$ cat src/rtl/memory_arbiter.sv
// memory_arbiter: arbitrates instruction fetch and data requests onto one RAM port,
// data first, with a starvation counter that forces an instruction grant.
module memory_arbiter #(
  parameter int STARVE_MAX = 4,
  parameter int WORD_W     = 32
) (
  input  logic              CLK,
  input  logic              nRST,
  input  logic              iREN,
  input  logic [WORD_W-1:0] iaddr,
  output logic [WORD_W-1:0] iload,
  output logic              iwait,
  input  logic              dREN,
  input  logic              dWEN,
  input  logic [WORD_W-1:0] daddr,
  input  logic [WORD_W-1:0] dstore,
  output logic [WORD_W-1:0] dload,
  output logic              dwait,
  output logic              ramREN,
  output logic              ramWEN,
  output logic [WORD_W-1:0] ramaddr,
  output logic [WORD_W-1:0] ramstore,
  input  logic [WORD_W-1:0] ramload,
  input  logic [1:0]        ramstate
);
  localparam int CW = $clog2(STARVE_MAX + 1);
  localparam logic [CW-1:0] SMAX = CW'(STARVE_MAX);
  localparam logic [1:0] ACCESS = 2'd2;

  typedef enum logic [1:0] {IDLE, IGRANT, DGRANT} state_t;

  state_t          state;
  logic [CW-1:0]   starve_cnt;
  logic            dreq, i_act, d_act, i_done, d_done;

  assign dreq   = dREN | dWEN;
  // a granted requester that drops its request aborts; enables fall in the same cycle
  assign i_act  = state == IGRANT && iREN;
  assign d_act  = state == DGRANT && dreq;
  assign i_done = i_act && ramstate == ACCESS;
  assign d_done = d_act && ramstate == ACCESS;

  assign ramREN   = i_act | (d_act & ~dWEN);
  assign ramWEN   = d_act & dWEN;
  assign ramaddr  = state == IGRANT ? iaddr : state == DGRANT ? daddr : '0;
  assign ramstore = state == DGRANT ? dstore : '0;
  assign iwait    = ~i_done;
  assign dwait    = ~d_done;
  assign iload    = ramload;
  assign dload    = ramload;

  always_ff @(posedge CLK or negedge nRST) begin
    if (!nRST) begin
      state      <= IDLE;
      starve_cnt <= '0;
    end else begin
      if (state == IDLE)
        state <= (dreq && !(iREN && starve_cnt == SMAX)) ? DGRANT : iREN ? IGRANT : IDLE;
      else if (!(i_act || d_act) || i_done || d_done)
        state <= IDLE;
      if (i_done || (d_done && !iREN))
        starve_cnt <= '0;
      else if (d_done && starve_cnt != SMAX)
        starve_cnt <= starve_cnt + 1'b1;
    end
  end
endmodule

$ cat config.mk
export PLATFORM = ihp-sg13g2
export DESIGN_NAME = memory_arbiter
export DESIGN_NICKNAME = d
export VERILOG_FILES = /design/src/rtl/memory_arbiter.sv
export SDC_FILE = /design/constraint.sdc
export NUM_CORES = 1
export LEC_CHECK = 0
export BUFFER_PORTS_ARGS = -buffer_cell sg13g2_buf_2
export CORE_MARGIN = 20
export CORE_UTILIZATION = 27
export CTS_CLUSTER_DIAMETER = 120
export CTS_CLUSTER_SIZE = 5
export DETAILED_ROUTE_END_ITERATION = 7
export HOLD_SLACK_MARGIN = 0.15
export PLACE_DENSITY = 0.86
export SYNTH_ARGS = -nofsm -noshare
export SYNTH_HDL_FRONTEND = slang
export SYNTH_SLANG_ARGS = --single-unit
$ cat constraint.sdc
create_clock -name CLK -period 1.15 [get_ports CLK]
set_input_delay 0.1725 -clock CLK [delete_from_list [all_inputs] [get_ports CLK]]
set_output_delay 0.1725 -clock CLK [all_outputs]
set_load 0.02 [all_outputs]
$ cat ihp-sg13g2_excerpts/config.mk
# Excerpt of ihp-sg13g2/config.mk
# A value set with ?= is a default, which the design's own settings replace.
export DONT_USE_CELLS += \
sg13g2_lgcp_1 \
sg13g2_sighold \
sg13g2_slgcp_1 \
sg13g2_dfrbp_2
export IO_PLACER_V ?= Metal2
export IO_PLACER_H ?= Metal3
export CORE_MARGIN ?= 17.5
export PLACE_DENSITY ?= 0.65
export MIN_ROUTING_LAYER    ?= Metal2
export MAX_ROUTING_LAYER    ?= Metal5
$ cat ihp-sg13g2_excerpts/tech.lef
# Excerpt of ihp-sg13g2/lef/sg13g2_tech.lef
LAYER Metal2
  TYPE ROUTING ;
  DIRECTION VERTICAL ;
  PITCH 0.48 ;
  WIDTH 0.20 ;
END Metal2
LAYER Metal3
  TYPE ROUTING ;
  DIRECTION HORIZONTAL ;
  PITCH 0.42 ;
  WIDTH 0.20 ;
END Metal3
LAYER Metal4
  TYPE ROUTING ;
  DIRECTION VERTICAL ;
  PITCH 0.48 ;
  WIDTH 0.20 ;
END Metal4
LAYER Metal5
  TYPE ROUTING ;
  DIRECTION HORIZONTAL ;
  PITCH 0.42 ;
  WIDTH 0.20 ;
END Metal5
# Excerpt of ihp-sg13g2/lef/sg13g2_stdcell.lef
SITE CoreSite
  CLASS CORE ;
  SIZE 0.48 BY 3.78 ;
END CoreSite
$ cat ihp-sg13g2_excerpts/setRC.tcl
# Excerpt of ihp-sg13g2/setRC.tcl
# Resistance in kohm and capacitance in pF, per um of wire. Final timing uses extracted values instead.
set_layer_rc -layer Metal2 -resistance 2.53519E-03 -capacitance 1.69121E-04
set_layer_rc -layer Metal3 -resistance 1.54329E-03 -capacitance 1.82832E-04
set_layer_rc -layer Metal4 -resistance 6.31424E-04 -capacitance 1.66454E-04
set_layer_rc -layer Metal5 -resistance 6.84051E-04 -capacitance 8.57431E-05
set_wire_rc -signal -resistance 2.07259E-03 -capacitance 1.73072E-04
set_wire_rc -clock -resistance 2.48603E-03 -capacitance 1.44812E-04
$ cat ihp-sg13g2_excerpts/cells.lib
/* Excerpt of the cell library that the flow read, with its values unchanged. It holds, for a
   selection of cell families, the type with the most instances after synthesis of run 1. Some cells
   of the worst setup path after synthesis of run 1 are included. Some of that path's arcs have
   their delay table, with only the index points near the path's slews and loads. Other cells,
   attributes and tables are omitted. */
/* ihp-sg13g2/lib/sg13g2_stdcell_typ_1p20V_25C.lib */
library (sg13g2_stdcell_typ_1p20V_25C) {
  delay_model : table_lookup;
  capacitive_load_unit (1,pf);
  leakage_power_unit : "1pW";
  time_unit : "1ns";
  voltage_unit : "1V";
  nom_temperature : 25;
  nom_voltage : 1.2;
  operating_conditions (sg13g2_stdcell_typ_1p20V_25C) {
    process : 1;
    temperature : 25;
    voltage : 1.2;
  }
  lu_table_template (TIMING_DELAY_7x7ds1) {
    variable_1 : input_net_transition;
    variable_2 : total_output_net_capacitance;
  }
  cell (sg13g2_a21oi_1) {
    area : 9.072;
    pin (Y) {
      direction : "output";
      function : "!((A1*A2)+B1)";
      timing () {
        related_pin : "A2";
        timing_sense : negative_unate;
        timing_type : combinational;
        cell_rise (TIMING_DELAY_7x7ds1) {
          index_1 ("0.0186, 0.0966, 0.174");
          index_2 ("0.001, 0.0234");
          values ( \
            "0.0549455, 0.186451", \
            "0.0831245, 0.219637", \
            "0.100136, 0.247476" \
          );
        }
      }
    }
    pin (A1) {
      direction : "input";
      capacitance : 0.00301392;
    }
    pin (A2) {
      direction : "input";
      capacitance : 0.00304949;
    }
    pin (B1) {
      direction : "input";
      capacitance : 0.00287829;
    }
  }
  cell (sg13g2_and2_1) {
    area : 9.072;
    cell_leakage_power : 137.61;
    pin (X) {
      direction : "output";
      function : "(A*B)";
    }
    pin (A) {
      direction : "input";
      capacitance : 0.00254256;
    }
    pin (B) {
      direction : "input";
      capacitance : 0.00253612;
    }
  }
  cell (sg13g2_buf_1) {
    area : 7.2576;
    cell_leakage_power : 110.317;
    pin (X) {
      direction : "output";
      function : "A";
    }
    pin (A) {
      direction : "input";
      capacitance : 0.00226339;
    }
  }
  cell (sg13g2_dfrbpq_1) {
    area : 48.9888;
    pin (Q) {
      direction : "output";
      function : "IQ";
      timing () {
        related_pin : "CLK";
        timing_sense : non_unate;
        timing_type : rising_edge;
        cell_rise (TIMING_DELAY_7x7ds1) {
          index_1 ("0.0186, 0.0966");
          index_2 ("0.001, 0.0234");
          values ( \
            "0.156312, 0.221556", \
            "0.193883, 0.259702" \
          );
        }
      }
    }
    pin (CLK) {
      direction : "input";
      capacitance : 0.00276968;
    }
    pin (D) {
      direction : "input";
      capacitance : 0.00141962;
    }
    pin (RESET_B) {
      direction : "input";
      capacitance : 0.00508666;
    }
    ff (IQ,IQN) {
      clear : "RESET_B'";
      clocked_on : "CLK";
      next_state : "D";
    }
  }
  cell (sg13g2_inv_1) {
    area : 5.4432;
    cell_leakage_power : 63.0032;
    pin (Y) {
      direction : "output";
      function : "!(A)";
    }
    pin (A) {
      direction : "input";
      capacitance : 0.00286745;
    }
  }
  cell (sg13g2_nand3_1) {
    area : 9.072;
    pin (Y) {
      direction : "output";
      function : "!(A*B*C)";
      timing () {
        related_pin : "A";
        timing_sense : negative_unate;
        timing_type : combinational;
        cell_fall (TIMING_DELAY_7x7ds1) {
          index_1 ("0.0186, 0.0966");
          index_2 ("0.001, 0.0234, 0.039, 0.0648");
          values ( \
            "0.0439296, 0.180243, 0.273306, 0.426913", \
            "0.0694206, 0.217081, 0.310674, 0.464647" \
          );
        }
      }
    }
    pin (A) {
      direction : "input";
      capacitance : 0.00287977;
    }
    pin (B) {
      direction : "input";
      capacitance : 0.00300949;
    }
    pin (C) {
      direction : "input";
      capacitance : 0.00297917;
    }
  }
  cell (sg13g2_nor2b_2) {
    area : 12.7008;
    pin (Y) {
      direction : "output";
      function : "!(A+!B_N)";
      timing () {
        related_pin : "B_N";
        timing_sense : positive_unate;
        timing_type : combinational;
        cell_rise (TIMING_DELAY_7x7ds1) {
          index_1 ("0.0186, 0.0966, 0.174");
          index_2 ("0.001, 0.0468");
          values ( \
            "0.0785573, 0.213982", \
            "0.116584, 0.252127", \
            "0.14183, 0.278166" \
          );
        }
      }
    }
    pin (A) {
      direction : "input";
      capacitance : 0.00567165;
    }
    pin (B_N) {
      direction : "input";
      capacitance : 0.00268047;
    }
  }
  cell (sg13g2_or4_1) {
    area : 14.5152;
    pin (X) {
      direction : "output";
      function : "(A+B+C+D)";
      timing () {
        related_pin : "C";
        timing_sense : positive_unate;
        timing_type : combinational;
        cell_fall (TIMING_DELAY_7x7ds1) {
          index_1 ("0.0966, 0.174, 0.3294");
          index_2 ("0.001, 0.0234, 0.039");
          values ( \
            "0.191865, 0.279143, 0.320768", \
            "0.213231, 0.301363, 0.343039", \
            "0.247228, 0.338341, 0.380683" \
          );
        }
      }
    }
    pin (A) {
      direction : "input";
      capacitance : 0.00258785;
    }
    pin (B) {
      direction : "input";
      capacitance : 0.00249715;
    }
    pin (C) {
      direction : "input";
      capacitance : 0.00246439;
    }
    pin (D) {
      direction : "input";
      capacitance : 0.00238229;
    }
  }
}
**Cells and area after synthesis of run 1, for the excerpt's cell types**

Cells by type:

| library cell | count | area of all instances (um^2) |
|---|---|---|
| buf_1 | 75 | 544.3 |
| and2_1 | 34 | 308.4 |
| inv_1 | 34 | 185.1 |
| a21oi_1 | 6 | 54.4 |
| dfrbpq_1 | 5 | 244.9 |
| nand3_1 | 2 | 18.1 |
| or4_1 | 1 | 14.5 |
| nor2b_2 | 1 | 12.7 |
| types not in the excerpt (11) | 52 | 541.3 |
| all cells | 210 | 1923.9 |

**Cell delays on the worst setup path before layout of run 1**

Ideal clock, no wire load.

- Path kind: reg-to-reg
- Clock arrival at the launching flip-flop: 0.0000 ns

Arc by arc:

| library cell | pins | edge in and out | slew at the input (ns) | load capacitance (pF) | arc delay (ns) |
|---|---|---|---|---|---|
| dfrbpq_1 | CLK->Q | rise->rise | 0.0000 | 0.0139 | 0.1848 |
| nor2b_2 | B_N->Y | rise->rise | 0.0666 | 0.0122 | 0.1349 |
| nand3_1 | A->Y | rise->fall | 0.0734 | 0.0318 | 0.2566 |
| or4_1 | C->X | fall->fall | 0.2785 | 0.0030 | 0.2442 |
| a21oi_1 | A2->Y | fall->rise | 0.0460 | 0.0014 | 0.0673 |

- Arrival time: 0.8878 ns
- Required time: 1.0264 ns
- Slack: 0.1386 ns

==> results of run 1 <==
## worst max-delay path: cells and delay by family (launching register included)
| family | cells | cell delay [ps] |
|---|---|---|
| and+or+nand+nor | 2 | 230 |
| buffers and inverters | 4 | 410 |
| DFF | 1 | 180 |
## sequential cells by signal, summed over array words and instances, names as in the netlist
signal      count
starve_cnt      3
state           2
## area by class of cell
| cell class | count | area, sq um |
|---|---|---|
| multi-input cells | 96 | 958.0 |
| repair buffers | 206 | 2152 |
| clock inverters | 1 | 5.443 |
| flip-flops and latches | 5 | 248.6 |
| inverters | 34 | 186.9 |
| clock buffers | 3 | 43.55 |
| fillers | 418 | 3074 |
## cells by family after synthesis
| group | count (synthesis) |
|---|---|
| DFF | 5 |
| and+or+nand+nor | 55 |
| AOI/OAI and AO/OA | 40 |
| buffers and inverters | 109 |
| muxes | 1 |
## worst max-delay path by stage
stage	endpoint	cells past startpoint	startpoint
floorplan	starve_cnt[0]$_DFFE_PN0P_	4	state[1]$_DFFE_PN0P_
global placement	ramaddr[26]	6	state[1]$_DFFE_PN0P_
detailed placement	ramaddr[24]	6	state[1]$_DFFE_PN0P_
CTS	ramstore[21]	6	state[1]$_DFFE_PN0P_
global route	ramaddr[30]	7	state[1]$_DFFE_PN0P_
finish	dwait	6	state[1]$_DFFE_PN0P_
## what timing repair did
item	CTS	global route
setup buffers	5	9
endpoints found under the setup margin	63	60
gates resized for setup	6	28
pin swaps	0	5
hold buffers	0	0
## layout by cell type, fill, tap and decap left out, types with 2 or more instances in the layout
cell	instances
nand3_1	2
dfrbpq_1	3
a21oi_1	6
and2_1	34
buf_8	18
o21ai_1	2
nor2b_2	2
dfrbpq_2	2
nand3b_1	2
nand2_1	3
a22oi_1	32
buf_1	14
inv_1	34
nor2b_1	3
nand2b_1	3
buf_4	5
buf_2	171
## per-layer routing
metal   GRT usage [%]  up-vias
Metal1              -      881
Metal3          13.75       63
Metal5              0        -
Metal4         0.2709        0
Metal2          16.83      746
## where the power goes
part	switching [W]	internal, W
sequential	0.0000352	0.000319
combinational	0.00116	0.00122
clock	0.0000448	0.0000974
## metrics by stage
stage	total power (W)	area [sq um]
after global placement	0.002315	3172
after CTS	0.002550	3280
after global routing	0.003028	3594
final	0.002874	3594
after detailed placement	0.002352	3172
after floorplan	0.001495	1925
==> impl_metrics.yaml, run 1 <==
worst_setup_path:
  worstReg2RegStart: "state[1]$_DFFE_PN0P_"
  worst_path_most_repeated_cell: "buf_2"
  critPathKind: "reg -> out"
  end_kind: "primary output"
  start_kind: "flop"
  critPathRequiredTime_ps: 980
  cp_max_fo: 4
  regToRegEndpoint: "starve_cnt[2]$_DFFE_PN0P_"
  path_cells: "nor2b_2 -> buf_2 -> buf_2 -> nand3_1 -> buf_2 -> buf_8"
  crit_arrival_ps: 980
  cp_slowest_cell: "dfrbpq_2"
  rrSetupSlack_ps: 70
  r2r.worst_path.cells: 8
  max_stage_delay_ps: 180
sta:
  skew_ps: 1.348
  setup_viol: 0
  slew-limit-headroom_pct: 95.24
  fmax_mhz: 869.6
  holdWs_ps: 228.1
  drv_fanout: 0
  rsz0062_at_grt: "true"
  finalHoldViolations: 0
  period_minus_slack_ps: 1150
  setup_ws_ps: 0.07905
  fin_setup_tns_ps: 0
  finalCritPeriodShare_pct: 99.99
  slew_viol_final: 0
  worst_pin_slew_ps: 119.5
synthesis:
  synth_most_common_cell: "buf_1"
  synth_area_leaders: "buf_1 28%, a22oi_1 18%, and2_1 16%, dfrbpq_1 13%, inv_1 9.6%"
  ys_ff_latch: 5
  synth_top_cell_by_area: "buf_1"
  synthFlopType: "dfrbpq_1"
  synth_compound_area_share_pct: 21.82
  synth_common_cells: "75 x buf_1, 34 x and2_1, 34 x inv_1, 32 x a22oi_1, 6 x a21oi_1"
  yosysSeqAreaShare_pct: 12.73
  synthSimpleGateAreaFrac_pct: 26.60
  synth_xor_area_share_pct: 0
  synth_top_area_share_pct: 28.29
  ys_warn_count: 1
  avgSynthCellArea_sq_um: 9.167
  synth_fp_nets: 345
  netlist_instances: 210
  yosysUniqueCellTypes: 19
  synthesis.area_sq_um: 1925
  muxShareOfSynthArea_pct: 0.9431
  synth_comb_area_leader: "buffers and inverters"
route:
  ant_nets: 0
  post_drt_wl_per_cell_um: 28.16
  dr_total_vias: 1690
  viasPerCell: 4.899
  drc: 0
  routed_wl_um: 9716
  drt_iter0_drc: 85
  firstDrtPassIters: 4
  highest_layer: "Metal4"
  wl_metal2_um: 4524
  wl_metal4_um: 330
  routed-wl-metal3_um: 4861
cells_and_area:
  syn_to_final_growth_pct: 86.71
  drive_above_1_share_pct: 58.26
  nets: 481
  num_antenna_cells: 0
  final-instance-count-excl-fill: 345
  fin_util_pct: 53.90
cts:
  cts_sinks: 5
  clkLatencyLatePin_ps: 160
  cts_tree: "done"
  htreeDepth: 1
  cts-root-buf: "buf_4"
  cts.path.max_buffers: 2
  clk_pin_slew_ps: 30
  cts_made_buffers: 3
place:
  dpl.hpwl_um: 8469
  numPlacedInstances: 327
  post-place-ws_ps: 37.39
  gp_congestion: 0.6317
  io_buffers: 170
global_route:
  grt_pass1_vias: 1663
  grt_pass1_wl_um: 12870
  grt_usage_pct: 7.624
  antenna_found_initial: 0
  gr-total-overflow: 0
  grt_max_degree: 9
floorplanning:
  rows: 21
  initial_core_util_pct: 28.87
  pin_count: 267
  die_w_um: 124.4
  design.die.area_sq_um: 15490
  tapCellCount: 0
  core-area_sq_um: 6668
  die_h_um: 124.4
pwr:
  ir_worst_vdd_mv: 12.01
  p_leak_nw: 223.5
  power_per_cell_area_nw_per_um2: 799.5
hold_path:
  worstHoldPathType: "in -> async"
run_status:
  outcome: "completed"
job:
  drv_cap: 0
(Power assumes the default switching activity.)
==> inputs of run 2 (changes only) <==
Clock period 1.15 ns to 1.2 ns, I/O delays scaled along.
==> impl_metrics.yaml, run 2 (synthesis results as in run 1) <==
run_status:
  outcome: "completed"
sta:
  rsz0062_at_grt: "true"
  fmax_mhz: 855.1
  finalCritPeriodShare_pct: 97.46
  fin_setup_tns_ps: 0
  finalHoldViolations: 0
  slew-limit-headroom_pct: 94.37
  slew_viol_final: 0
  worst_pin_slew_ps: 141.1
  holdWs_ps: 236.6
  skew_ps: 0.9008
  setup_viol: 0
  period_minus_slack_ps: 1170
  drv_fanout: 0
  setup_ws_ps: 30.48
place:
  gp_congestion: 0.6357
  io_buffers: 170
  post-place-ws_ps: 58.78
  dpl.hpwl_um: 8314
cts:
  clkLatencyLatePin_ps: 160
  cts_sinks: 5
  cts.path.max_buffers: 2
  cts-root-buf: "buf_4"
  clk_pin_slew_ps: 30
  htreeDepth: 1
  cts_tree: "done"
  cts_made_buffers: 3
cells_and_area:
  fillers: 430
  final_common_cell: "buf_2"
  fin_util_pct: 49.14
  largest_reg_flops: 3
  num_antenna_cells: 0
  syn_to_final_growth_pct: 70.22
  drive_above_1_share_pct: 57.61
  regMostFlops: "starve_cnt"
  top_regs: "starve_cnt x3, state x2"
  layout_common_cells: "178 x buf_2, 35 x inv_1, 34 x and2_1"
  nets: 471
global_route:
  grt_pass1_wl_um: 12690
  grt_pass1_vias: 1684
  grt_max_degree: 9
  grt_usage_pct: 7.487
  antenna_found_initial: 0
  gr-total-overflow: 0
worst_setup_path:
  cp_max_fo: 7
  critPathRequiredTime_ps: 1020
  start_kind: "flop"
  critPathKind: "reg -> out"
  crit_arrival_ps: 990
  end_kind: "primary output"
route:
  firstDrtPassIters: 4
  wl_metal4_um: 209
  dr_total_vias: 1637
  drc: 0
  wl_metal2_um: 4153
  routed_wl_um: 9206
  ant_nets: 0
  routed-wl-metal3_um: 4837
  post_drt_wl_per_cell_um: 27.48
  drt_iter0_drc: 93
  viasPerCell: 4.887
pwr:
  p_leak_nw: 236.5
  ir_worst_vdd_mv: 6.021
  power_per_cell_area_nw_per_um2: 739.1
floorplanning:
  design.die.area_sq_um: 15490
  die_w_um: 124.4
  pin_count: 267
  initial_core_util_pct: 28.87
  tapCellCount: 0
  core-area_sq_um: 6668
  die_h_um: 124.4
  rows: 21
job:
  drv_cap: 0
hold_path:
  worstHoldPathType: "in -> async"
## run 2: cell types whose count changed in the layout (fill, tap and decap cells not counted), sizes merged
cell  delta
buf     -10
## run 2: final cells by class
cell class                 instances  area (sq um)  share of cell area (%)
inverter                          34         185.1                   5.648
clock buffer                       3         43.55                   1.329
timing repair buffer             196          1840                   56.15
multi-input combinational         96         954.4                   29.13
sequential                         5         248.6                   7.586
clock inverter                     1         5.443                  0.1661
## run 2: routing by layer
metal / track usage [%] / up-vias / share of wire, %
Metal5: 0 / - / 0.054
Metal4: 0.2709 / 2 / 2.3
Metal3: 13.73 / 62 / 53
Metal2: 16.23 / 712 / 45
Metal1: - / 861 / -
## run 2: worst paths after layout
path / start / to / slack, ps / cells after the start
worst max-delay path: state[1]$_DFFE_PN0P_ / ramaddr[1] / 30 / 7
worst min-delay path: nRST / state[1]$_DFFE_PN0P_ / 240 / 1
worst max register to register: state[1]$_DFFE_PN0P_ / starve_cnt[2]$_DFFE_PN0P_ / 120 / 7
worst min register to register: state[1]$_DFFE_PN0P_ / state[0]$_DFFE_PN0P_ / 260 / 1
max in group asynchronous: nRST / starve_cnt[1]$_DFFE_PN0P_ / 940 / 1
min in group CLK: iREN / state[0]$_DFFE_PN0P_ / 240 / 3
## run 2: per-stage QoR
step	power, W	cell area [sq um]	cells
after floorplan	0.001433	1925	210
after global placement	0.002083	3094	325
after detailed placement	0.002115	3094	325
after CTS	0.002316	3195	332
after global routing	0.002567	3277	335
final	0.002422	3277	335
## run 2: critical path, stage by stage (launching register included)
cell      delay, ps
dfrbpq_2        190
buf_1           100
nor2b_2          80
buf_4           130
buf_1           120
a22oi_1          70
inv_1            40
buf_2           100
## run 2: what timing repair did
action,CTS,global route
setup buffers,3,4
pin swaps,0,0
gates resized for setup,10,12
setup endpoints to repair,57,51
hold buffers,0,0
## run 2: where the power goes
| group | internal, W | switching, W |
|---|---|---|
| logic | 0.000894 | 0.00105 |
| clock network | 0.0000934 | 0.0000440 |
| registers | 0.000306 | 0.0000364 |
| total | 0.00129 | 0.00113 |
==> inputs of run 3 (changes only) <==
Settings changed: CORE_UTILIZATION 27 to 29, PLACE_DENSITY 0.86 to 0.91.
Clock period 1.2 ns to 1.39 ns, I/O delays scaled along.
==> impl_metrics.yaml, run 3 (synthesis results as in run 1) <==
run_status:
  outcome: "completed"
worst_setup_path:
  cp_max_fo: 8
  critPathKind: "reg -> out"
  crit_arrival_ps: 1070
  end_kind: "primary output"
  critPathRequiredTime_ps: 1180
  start_kind: "flop"
global_route:
  antenna_found_initial: 0
  grt_max_degree: 9
  gr-total-overflow: 0
  grt_pass1_wl_um: 12090
  grt_usage_pct: 7.628
  grt_pass1_vias: 1613
cts:
  clkLatencyLatePin_ps: 150
  cts_tree: "done"
  cts_sinks: 5
  cts-root-buf: "buf_4"
  cts.path.max_buffers: 2
  ctsHoldBuffers: 0
  htreeDepth: 1
  clk_pin_slew_ps: 30
  cts_made_buffers: 3
floorplanning:
  pin_count: 267
  die_h_um: 121.5
  rows: 20
  tapCellCount: 0
  die_w_um: 121.5
  initial_core_util_pct: 31.39
  design.die.area_sq_um: 14760
  core-area_sq_um: 6133
cells_and_area:
  fin_util_pct: 51.09
  final_common_cell: "buf_2"
  nets: 465
  top_regs: "starve_cnt x3, state x2"
  stdcell_area_sq_um: 3133
  regMostFlops: "starve_cnt"
  fillers: 375
  drive_above_1_share_pct: 54.71
  largest_reg_flops: 3
  layout_common_cells: "175 x buf_2, 35 x inv_1, 34 x and2_1"
  syn_to_final_growth_pct: 62.77
  num_antenna_cells: 0
pwr:
  p_int_w: 0.001018
  p_sw_share_pct: 48.12
  ir_worst_vdd_mv: 5.480
  power.switching_w: 0.0009449
  power_per_cell_area_nw_per_um2: 626.7
  p_leak_nw: 213.4
  power_frac_seq_pct: 14.9
  combPwrFrac_pct: 79.0
  pwr-share-clk_pct: 6.0
sta:
  worst_pin_slew_ps: 176.8
  skew_ps: 1.333
  slew-limit-headroom_pct: 92.95
  setup_viol: 0
  rsz0062_at_grt: "false"
  fin_setup_tns_ps: 0
  drv_fanout: 0
  finalHoldViolations: 0
  fmax_mhz: 780.7
  period_minus_slack_ps: 1281
  finalCritPeriodShare_pct: 92.16
  slew_viol_final: 0
hold_path:
  worstHoldPathType: "in -> async"
route:
  firstDrtPassIters: 4
  post_drt_wl_per_cell_um: 26.83
  routed_wl_um: 8827
  dr_total_vias: 1560
  drc: 0
  ant_nets: 0
  viasPerCell: 4.742
  drt_iter0_drc: 56
place:
  placedInstanceArea_sq_um: 3066
  dpl.hpwl_um: 8125
  gp_congestion: 0.6344
  io_buffers: 170
job:
  drv_cap: 0
## run 3: final timing paths
path	start	endpoint	slack [ps]	cells after the start
worst max-delay path	state[0]$_DFFE_PN0P_	ramaddr[0]	110	6
worst min-delay path	nRST	starve_cnt[2]$_DFFE_PN0P_	270	1
worst max register to register	state[1]$_DFFE_PN0P_	starve_cnt[0]$_DFFE_PN0P_	310	5
worst min register to register	state[0]$_DFFE_PN0P_	state[1]$_DFFE_PN0P_	300	1
max in group asynchronous	nRST	state[0]$_DFFE_PN0P_	1100	1
min in group CLK	iREN	state[0]$_DFFE_PN0P_	270	3
## run 3: what timing repair did
action	CTS	global route
setup endpoints to repair	0	21
endpoints found under the hold margin	0	0
setup buffers	0	2
resized for setup	0	2
## run 3: routing by layer
metal | wire length [um] | GRT usage [%]
Metal5 | 0 | 0
Metal3 | 4886 | 14.33
Metal2 | 3752 | 15.74
Metal4 | 188 | 0.5904
## run 3: final cells by class
type / count / area, sq um / area share [%]
clock buffers: 3 / 43.55 / 1.390
clock inverters: 1 / 5.443 / 0.1737
inverters: 34 / 185.1 / 5.906
multi-input cells: 96 / 950.7 / 30.34
flip-flops and latches: 5 / 244.9 / 7.817
repair buffers: 190 / 1704 / 54.37
## run 3: critical path: stages, from the launching register on
cell	delay, ps
dfrbpq_1	220
nor2b_1	160
buf_2	150
buf_1	140
a22oi_1	80
inv_1	60
buf_2	110
## run 3: power by group through the flow
stage	clock [W]	sequential (W)	combinational, W
after floorplan	0	0.000285	0.000951
after global placement	0	0.000291	0.00151
after detailed placement	0	0.000295	0.00154
after CTS	0.000119	0.000294	0.00154
after global routing	0.000125	0.000300	0.00168
final	0.000118	0.000294	0.00155
## run 3: through the flow
stage                     instances  hold WS [ps]  total power (W)  setup slack [ps]
after CTS                       327         263.7         0.001957             30.01
after floorplan                 210         269.8         0.001237             344.7
after global routing            329         268.3         0.002102             1.377
final                           329         267.5         0.001964             109.0
after detailed placement        323         296.0         0.001835             205.3
after global placement          323         281.8         0.001801             290.6
